$ cat config.mk
export PLATFORM = ihp-sg13g2
export DESIGN_NAME = uart_rx_frame_decoder
export DESIGN_NICKNAME = d
export VERILOG_FILES = /design/src/rtl/uart_pkg.sv /design/src/rtl/uart_rx_sync.sv /design/src/rtl/uart_rx_frame_decoder.sv
export SDC_FILE = /design/constraint.sdc
export NUM_CORES = 1
export LEC_CHECK = 0
export ABC_AREA = 0
export BUFFER_PORTS_ARGS = -buffer_cell sg13g2_buf_1
export CAP_MARGIN = 20
export CORE_UTILIZATION = 43
export DETAILED_ROUTE_END_ITERATION = 8
export SETUP_SLACK_MARGIN = 0.5
export SYNTH_ARGS = -nofsm -noshare
export SYNTH_HDL_FRONTEND = slang
export SYNTH_SLANG_ARGS = --single-unit
export TNS_END_PERCENT = 50
$ cat constraint.sdc
create_clock -name clk -period 1.4 [get_ports clk]
set_clock_uncertainty 0.1 [all_clocks]
set_input_delay 0.07 -clock clk [delete_from_list [all_inputs] [get_ports clk]]
set_output_delay 0.07 -clock clk [all_outputs]
set_load 0.02 [all_outputs]
$ cat src/rtl/uart_pkg.sv
// Shared UART definitions: receive FSM state encoding and default frame constants
// used by the baud generator, transmitter and receiver.
package uart_pkg;

    localparam int unsigned UART_OVERSAMPLE = 16;
    localparam int unsigned UART_DATA_BITS  = 8;

    typedef enum logic [2:0] {
        IDLE,
        START,
        DATA,
        PARITY,
        STOP,
        WAIT_HIGH
    } uart_rx_state_t;

endpackage

$ cat src/rtl/uart_rx_sync.sv
// Multi-stage synchronizer for the asynchronous UART rx line; resets to the idle
// (high) level so a reset never looks like a start bit.
module uart_rx_sync #(
    parameter int unsigned SYNC_STAGES = 2
) (
    input  logic clk,
    input  logic rst,
    input  logic din,
    output logic dout
);

    logic [SYNC_STAGES-1:0] sync_q;

    always_ff @(posedge clk or negedge rst) begin
        if (!rst) begin
            sync_q <= '1;
        end else begin
            sync_q <= {sync_q[SYNC_STAGES-2:0], din};
        end
    end

    assign dout = sync_q[SYNC_STAGES-1];

endmodule

$ cat src/rtl/uart_rx_frame_decoder.sv
// UART receive frame decoder: start detection, centre sampling, stop/parity checks and a
// valid/ready output with overrun reporting. Parity support is built with UART_RX_PARITY_EN.
module uart_rx_frame_decoder
    import uart_pkg::*;
#(
    parameter int unsigned DATA_BITS   = UART_DATA_BITS,
    parameter int unsigned OVERSAMPLE  = UART_OVERSAMPLE,
    parameter int unsigned SYNC_STAGES = 2
) (
    input  logic                 clk,
    input  logic                 rst,
    input  logic                 sample_tick,
    input  logic                 rx,
    input  logic                 parity_odd,
    input  logic                 rx_ready,
    output logic [DATA_BITS-1:0] rx_data,
    output logic                 rx_valid,
    output logic                 frame_err,
    output logic                 parity_err,
    output logic                 overrun,
    output logic                 busy
);

    localparam int unsigned TW = $clog2(OVERSAMPLE);
    localparam int unsigned BW = $clog2(DATA_BITS);

    localparam logic [TW-1:0] TCNT_HALF = TW'(OVERSAMPLE / 2 - 1);
    localparam logic [TW-1:0] TCNT_LAST = TW'(OVERSAMPLE - 1);
    localparam logic [BW-1:0] BCNT_LAST = BW'(DATA_BITS - 1);

    logic rxs;

    uart_rx_sync #(
        .SYNC_STAGES(SYNC_STAGES)
    ) u_sync (
        .clk (clk),
        .rst (rst),
        .din (rx),
        .dout(rxs)
    );

    uart_rx_state_t       state_q, state_d;
    logic [TW-1:0]        tcnt_q, tcnt_d;
    logic [BW-1:0]        bcnt_q, bcnt_d;
    logic [DATA_BITS-1:0] shreg_q, shreg_d;
    logic [DATA_BITS-1:0] rx_data_q, rx_data_d;
    logic                 rx_valid_q, rx_valid_d;
    logic                 frame_err_q, frame_err_d;
    logic                 parity_err_q, parity_err_d;
    logic                 overrun_q, overrun_d;
    logic                 frame_done;
    logic                 frame_perr;

`ifdef UART_RX_PARITY_EN
    // Parity outcome is computed in PARITY and held until the stop bit publishes it.
    logic perr_q, perr_d;

    always_ff @(posedge clk or negedge rst) begin
        if (!rst) begin
            perr_q <= 1'b0;
        end else begin
            perr_q <= perr_d;
        end
    end

    assign frame_perr = perr_q;
`else
    logic unused_parity_odd;
    assign unused_parity_odd = parity_odd;
    assign frame_perr        = 1'b0;
`endif

    always_ff @(posedge clk or negedge rst) begin
        if (!rst) begin
            state_q      <= IDLE;
            tcnt_q       <= '0;
            bcnt_q       <= '0;
            shreg_q      <= '0;
            rx_data_q    <= '0;
            rx_valid_q   <= 1'b0;
            frame_err_q  <= 1'b0;
            parity_err_q <= 1'b0;
            overrun_q    <= 1'b0;
        end else begin
            state_q      <= state_d;
            tcnt_q       <= tcnt_d;
            bcnt_q       <= bcnt_d;
            shreg_q      <= shreg_d;
            rx_data_q    <= rx_data_d;
            rx_valid_q   <= rx_valid_d;
            frame_err_q  <= frame_err_d;
            parity_err_q <= parity_err_d;
            overrun_q    <= overrun_d;
        end
    end

    always_comb begin
        state_d    = state_q;
        tcnt_d     = tcnt_q;
        bcnt_d     = bcnt_q;
        shreg_d    = shreg_q;
        frame_done = 1'b0;
`ifdef UART_RX_PARITY_EN
        perr_d     = perr_q;
`endif

        case (state_q)
            IDLE: begin
                if (!rxs) begin
                    state_d = START;
                    tcnt_d  = '0;
                end
            end

            START: begin
                if (sample_tick) begin
                    if (tcnt_q == TCNT_HALF) begin
                        if (rxs) begin
                            state_d = IDLE;
                        end else begin
                            state_d = DATA;
                            tcnt_d  = '0;
                            bcnt_d  = '0;
                        end
                    end else begin
                        tcnt_d = tcnt_q + 1'b1;
                    end
                end
            end

            DATA: begin
                if (sample_tick) begin
                    if (tcnt_q == TCNT_LAST) begin
                        tcnt_d  = '0;
                        // Shift in at the MSB so the first (LSB) bit lands in bit 0.
                        shreg_d = {rxs, shreg_q[DATA_BITS-1:1]};
                        if (bcnt_q == BCNT_LAST) begin
`ifdef UART_RX_PARITY_EN
                            state_d = PARITY;
`else
                            state_d = STOP;
`endif
                        end else begin
                            bcnt_d = bcnt_q + 1'b1;
                        end
                    end else begin
                        tcnt_d = tcnt_q + 1'b1;
                    end
                end
            end

`ifdef UART_RX_PARITY_EN
            PARITY: begin
                if (sample_tick) begin
                    if (tcnt_q == TCNT_LAST) begin
                        tcnt_d  = '0;
                        perr_d  = (^shreg_q) ^ rxs ^ parity_odd;
                        state_d = STOP;
                    end else begin
                        tcnt_d = tcnt_q + 1'b1;
                    end
                end
            end
`endif

            STOP: begin
                if (sample_tick) begin
                    if (tcnt_q == TCNT_LAST) begin
                        tcnt_d     = '0;
                        frame_done = 1'b1;
                        // A low stop bit may be a break; wait for the line to recover.
                        state_d    = rxs ? IDLE : WAIT_HIGH;
                    end else begin
                        tcnt_d = tcnt_q + 1'b1;
                    end
                end
            end

            WAIT_HIGH: begin
                if (rxs) begin
                    state_d = IDLE;
                end
            end

            default: begin
                state_d = IDLE;
            end
        endcase
    end

    always_comb begin
        rx_data_d    = rx_data_q;
        rx_valid_d   = rx_valid_q;
        frame_err_d  = frame_err_q;
        parity_err_d = parity_err_q;
        overrun_d    = 1'b0;

        if (frame_done) begin
            rx_data_d    = shreg_q;
            frame_err_d  = ~rxs;
            parity_err_d = frame_perr;
            rx_valid_d   = 1'b1;
            overrun_d    = rx_valid_q & ~rx_ready;
        end else if (rx_valid_q && rx_ready) begin
            rx_valid_d = 1'b0;
        end
    end

    assign rx_data    = rx_data_q;
    assign rx_valid   = rx_valid_q;
    assign frame_err  = frame_err_q;
    assign parity_err = parity_err_q;
    assign overrun    = overrun_q;
    assign busy       = (state_q != IDLE);

endmodule
==> flow_metrics.env, run 1 <==
export IMPL_tapCellCount=0
export IMPL_min_period_ns=1.24
export IMPL_hold_viol_final=0
export IMPL_grt_usage=0.0561
export IMPL_antenna_found_initial=0
export IMPL_min_path_type="input pin to asynchronous set/reset pin"
export IMPL_initial_core_util=0.458
export IMPL_crit_fanout=4
export IMPL_layout_drive_gt1_share=0.172
export IMPL_p_per_area_mw_per_mm2=733
export IMPL_max_slew_worst_pin_slew_ns=0.202
export IMPL_route_detailed_drc=0
export IMPL_cts_root_buf="buf_4"
export IMPL_dpl_hpwl_um=3260
export IMPL_ant_nets=0
export IMPL_cp_required_ns=1.39
export IMPL_r2r_cells=10
export IMPL_cts_buffer_depth=2
export IMPL_yosysUniqueCellTypes=28
export IMPL_grt_max_degree=9
export IMPL_grt_pass1_wl_um=8010
export IMPL_dieArea_mm2=0.0132
export IMPL_drt_iter0_markers=92
export IMPL_syn_area_per_cell_um2=18.4
export IMPL_p_leak_nw=179
export IMPL_final_max_slew_violation_count=0
export IMPL_core_mm2=0.00599
export IMPL_syn_num_nets=155
export IMPL_cts_tree="done"
export IMPL_area_delta_synth_final_pct=26.7
export IMPL_vdd_ir_drop_max_mv=5.13
export IMPL_syn_cell_area_mm2=0.00274
export IMPL_clkTransAtPathRegs_ns=0.04
export IMPL_wl_metal4_um=141
export IMPL_htree_levels=3
export IMPL_rr_startpoint="tcnt_q[2]"
export IMPL_worstReg2RegEnd="tcnt_q[3]"
export IMPL_rsz0062_at_grt="true"
export IMPL_overflow=0
export IMPL_clock_sinks=31
export IMPL_syn_inst=149
export IMPL_io_buffers=16
export IMPL_worstSetupPathType="register to register"
export IMPL_setup_tns_ns=0
export IMPL_rows=20
export IMPL_n_antenna_cell=0
export IMPL_maxCapViolCount=0
export IMPL_period_share=0.888
export IMPL_routed_wl_um=4760
export IMPL_ys_top_cells_by_count="31 x dfrbpq_1, 18 x mux2_1, 13 x o21ai_1"
export IMPL_critPathArrivalTime_ns=1.23
export IMPL_grt_pass1_vias=1339
export IMPL_drt_pass1_iter_count=4
export IMPL_yosys_area_top_type="dfrbpq_1"
export IMPL_die_w_um=115
export IMPL_die_h_um=115
export IMPL_vias=1309
export IMPL_ys_seq_area_frac=0.554
export IMPL_yosysMostFrequentCell="dfrbpq_1"
export IMPL_setup_viol_count_final=0
export IMPL_cts_buffers_inserted=9
export IMPL_viasPerCell=5.92
export IMPL_yosys_area_top_type_share=0.554
export IMPL_fin_nets=222
export IMPL_ys_seq_elements=31
export IMPL_clock_latency_ns=0.21
export IMPL_endpoint_kind="register"
export IMPL_ys_top_cells_by_area="dfrbpq_1 55%, mux2_1 12%, o21ai_1 4.3%"
export IMPL_route_layer_metal2_wl_um=2540
export IMPL_routedWlPerCell_um=21.5
export IMPL_ff2ff_setup_slack_ns=0.16
export IMPL_synth_main_ff_cell="dfrbpq_1"
export IMPL_ios=19
export IMPL_status="complete, no violations"
export IMPL_max_freq_mhz=805
export IMPL_wl_metal3_um=2080
export IMPL_drv_fanout=0
export IMPL_hold_slack_ns=0.0188
export IMPL_crit_path_start_kind="register"
export IMPL_ys_warnings_count=1
export IMPL_globalplace_congestion=0.496
export IMPL_max_slew_margin=0.920
## sequential cells by signal, summed over array words and instances (netlist names)
name and cells:
state_q 3, tcnt_q 4, shreg_q 8, u_sync.sync_q 2, frame_err 1, overrun 1
bcnt_q 3, rx_data 8, rx_valid 1
## kinds of logic (layout without fill, tap and decap cells)
group,after synthesis,count (layout),share of synthesized area
multiplexers,18,18,0.119
XOR/XNOR,2,2,0.0106
AO/OA/AOI/OAI,19,19,0.0649
AND/OR/NAND/NOR,61,61,0.205
flip-flops,31,31,0.554
other,1,1,0.00265
buffers and inverters,17,89,0.0437
## timing repair
action / in CTS / in global routing
pin swaps: 11 / 10
gates resized for setup: 18 / 8
hold endpoints to repair: 3 / 0
setup endpoints to repair: 30 / 30
setup buffers: 23 / 7
hold buffers: 2 / 0
cloned: 0 / 0
## metrics by stage
step | power (mW) | utilization | cell area [um2] | setup WS [ns] | cells
2_1_floorplan | 1.80 | - | 2780 | 0.269 | 149
3_3_place_gp | 1.87 | 0.486 | 2910 | 0.116 | 173
3_5_place_dp | 1.89 | 0.486 | 2910 | 0.0844 | 173
4_1_cts | 2.47 | 0.564 | 3370 | 0.238 | 214
5_1_grt | 2.68 | 0.580 | 3470 | 0.0328 | 221
6_report | 2.54 | 0.580 | 3470 | 0.157 | 221
## worst max-delay path, stage by stage, from the launching register on
cell and delay, ns:
dfrbpq_2 0.20, nand4_1 0.17, buf_1 0.11, buf_1 0.06
buf_1 0.06, buf_1 0.06, buf_1 0.06, buf_1 0.07
nor3_2 0.09, nor2_1 0.06, a21oi_2 0.06
## area by class of cell
class,instances,area (um2)
Fill cell,310,2520
Sequential cell,31,1530
Multi-Input combinational cell,100,1150
Timing Repair Buffer,63,548
Clock buffer,15,174
Inverter,10,58.1
Tie cell,1,7.26
Clock inverter,1,5.44
## per-layer routing
layer	up-vias	global-route usage	part of all wire
Metal1	673	-	-
Metal2	600	0.139	0.53
Metal3	36	0.0914	0.44
Metal4	0	0	0.030
Metal5	-	0	0
## worst max-delay path by stage
stage,from,end,slack [ns],cells past startpoint
global route,tcnt_q[2],bcnt_q[1],0.03,8
global placement,state_q[2],rx_data[7],0.12,5
CTS,tcnt_q[1],state_q[1],0.24,6
finish,tcnt_q[2],tcnt_q[3],0.16,10
floorplan,tcnt_q[2],state_q[1],0.27,5
detailed placement,state_q[2],rx_data[7],0.08,5
## power by group
group	switching, mW	internal, mW
sequential	0.0574	1.34
clock	0.209	0.285
combinational	0.357	0.297
total	0.623	1.92
## layout by cell type (no fill, tap or decap), drive strengths merged, types with 2 or more instances in the layout
master | netlist | final
buf | 7 | 76
dfrbpq | 31 | 31
mux2 | 18 | 18
o21ai | 13 | 13
nand2 | 11 | 11
inv | 10 | 11
nor2 | 10 | 10
nand3 | 9 | 9
nor3 | 7 | 7
and2 | 5 | 5
nand4 | 4 | 4
nand2b | 4 | 4
a21oi | 4 | 4
nor2b | 2 | 2
nand3b | 2 | 2
xnor2 | 2 | 2
and3 | 2 | 2
nor4 | 2 | 2
dlygate4sd3 | 0 | 2
Power figures use the tool's default switching activity.
==> run 2: changes to the inputs <==
--- a/config.mk
+++ b/config.mk
@@ -10,6 +10,7 @@
 export CAP_MARGIN = 20
 export CORE_UTILIZATION = 43
 export DETAILED_ROUTE_END_ITERATION = 8
+export REMOVE_ABC_BUFFERS = 1
 export SETUP_SLACK_MARGIN = 0.5
 export SYNTH_ARGS = -nofsm -noshare
 export SYNTH_HDL_FRONTEND = slang
==> flow_metrics.env, run 2 (synthesized netlist as in run 1, its figures left out) <==
export IMPL_n_antenna_cell=0
export IMPL_drt_iter0_markers=107
export IMPL_cp_required_ns=1.40
export IMPL_rows=20
export IMPL_core_mm2=0.00599
export IMPL_regArea_mm2=0.00153
export IMPL_clock_sinks=31
export IMPL_max_slew_margin=0.909
export IMPL_max_freq_mhz=817
export IMPL_seq_power_share=0.553
export IMPL_comb_power_share=0.273
export IMPL_drt_pass1_iter_count=4
export IMPL_setup_viol_count_final=0
export IMPL_tapCellCount=0
export IMPL_clkTransAtPathRegs_ns=0.04
export IMPL_min_period_ns=1.22
export IMPL_area_delta_synth_final_pct=23.6
export IMPL_endpoint_kind="register"
export IMPL_layout_drive_gt1_share=0.228
export IMPL_worstSetupPathType="register to register"
export IMPL_overflow=0
export IMPL_routedWlPerCell_um=24.2
export IMPL_htree_levels=3
export IMPL_hold_viol_final=0
export IMPL_p_total_mw=2.52
export IMPL_grt_pass1_wl_um=7270
export IMPL_crit_path_start_kind="register"
export IMPL_mostFrequentLayoutCells="35 x buf_1, 25 x dfrbpq_1, 18 x mux2_1"
export IMPL_grt_usage=0.0513
export IMPL_clock_latency_ns=0.22
export IMPL_antenna_found_initial=0
export IMPL_grt_pass1_vias=1216
export IMPL_period_share=0.874
export IMPL_maxCapViolCount=0
export IMPL_ios=19
export IMPL_min_path_type="input pin to asynchronous set/reset pin"
export IMPL_io_buffers=16
export IMPL_drv_fanout=0
export IMPL_dp_cells=175
export IMPL_grt_max_degree=9
export IMPL_fin_nets=209
export IMPL_instances_no_fill=202
export IMPL_routed_wl_um=4900
export IMPL_multi_input_area_mm2=0.00116
export IMPL_fillers=318
export IMPL_p_leak_nw=184
export IMPL_p_per_area_mw_per_mm2=743
export IMPL_cts_buffers_inserted=9
export IMPL_viasPerCell=6.27
export IMPL_route_detailed_drc=0
export IMPL_p_sw_frac=0.252
export IMPL_ant_nets=0
export IMPL_die_h_um=115
export IMPL_max_slew_worst_pin_slew_ns=0.228
export IMPL_cts_root_buf="buf_4"
export IMPL_cts_buffer_depth=2
export IMPL_vias=1266
export IMPL_die_w_um=115
export IMPL_dieArea_mm2=0.0132
export IMPL_dpl_hpwl_um=3270
export IMPL_switching_power_uw=634
export IMPL_globalplace_congestion=0.453
export IMPL_final_max_slew_violation_count=0
export IMPL_initial_core_util=0.458
export IMPL_vdd_ir_drop_max_mv=3.01
export IMPL_cts_tree="done"
export IMPL_p_clk_frac=0.174
export IMPL_critPathArrivalTime_ns=1.22
export IMPL_rsz0062_at_grt="true"
export IMPL_p_int_mw=1.88
export IMPL_final_common_cell="buf_1"
export IMPL_status="complete, no violations"
export IMPL_setup_tns_ns=0
export IMPL_crit_fanout=4
run 2: timing repair:
| action | in CTS | in global routing |
|---|---|---|
| setup buffers | 10 | 5 |
| hold buffers | 2 | 0 |
| resized for setup | 21 | 19 |
| hold endpoints to repair | 3 | 0 |
| setup endpoints to repair | 30 | 30 |
| pin swaps | 8 | 10 |
run 2: path summary, 6_finish.rpt:
path                                       start          endpoint  slack, ns  cells past startpoint
worst min-delay path                         rst        state_q[2]       0.05                      1
worst max-delay path                   tcnt_q[0]        state_q[0]       0.18                      7
max in group asynchronous                    rst        rx_data[1]       0.85                      2
min in group clk                u_sync.sync_q[0]  u_sync.sync_q[1]       0.09                      0
worst max register to register         tcnt_q[0]        state_q[0]       0.18                      7
worst min register to register  u_sync.sync_q[0]  u_sync.sync_q[1]       0.09                      0
run 2: power by group through the flow:
stage | Clock (mW) | Combinational, mW | Sequential, mW
after floorplan | 0 | 0.324 | 1.41
after global placement | 0 | 0.463 | 1.40
after detailed placement | 0 | 0.478 | 1.40
after CTS | 0.444 | 0.576 | 1.38
after global routing | 0.482 | 0.751 | 1.40
final | 0.438 | 0.687 | 1.39
run 2: routing by layer:
layer	wire length, um	track usage	vias to the layer above
Metal4	224	0.00183	0
Metal5	0	0	-
Metal3	1890	0.0740	45
Metal1	-	-	642
Metal2	2790	0.137	579
run 2: cell type report:
type / instances / share of cell area
Tie cell: 1 / 0.00214
Clock inverter: 1 / 0.00161
Sequential cell: 31 / 0.452
Multi-Input combinational cell: 100 / 0.342
Timing Repair Buffer: 50 / 0.147
Inverter: 10 / 0.0171
Clock buffer: 9 / 0.0386
run 2: critical path: stages, from the launching register on:
cell and delay [ns]:
dfrbpq_2 0.19, buf_2 0.09, nand4_1 0.12, buf_2 0.13, nor3_2 0.09, o21ai_1 0.11, nor2_2 0.10, mux2_1 0.17
run 2: through the flow:
step	util	hold slack (ns)	setup WS, ns	cell area, um2
after floorplan	-	0.0208	0.126	2670
after global placement	0.488	0.0791	0.127	2920
after detailed placement	0.488	0.0815	0.120	2920
after CTS	0.543	0.0502	0.259	3250
after global routing	0.566	0.0569	0.117	3390
final	0.566	0.0509	0.176	3390
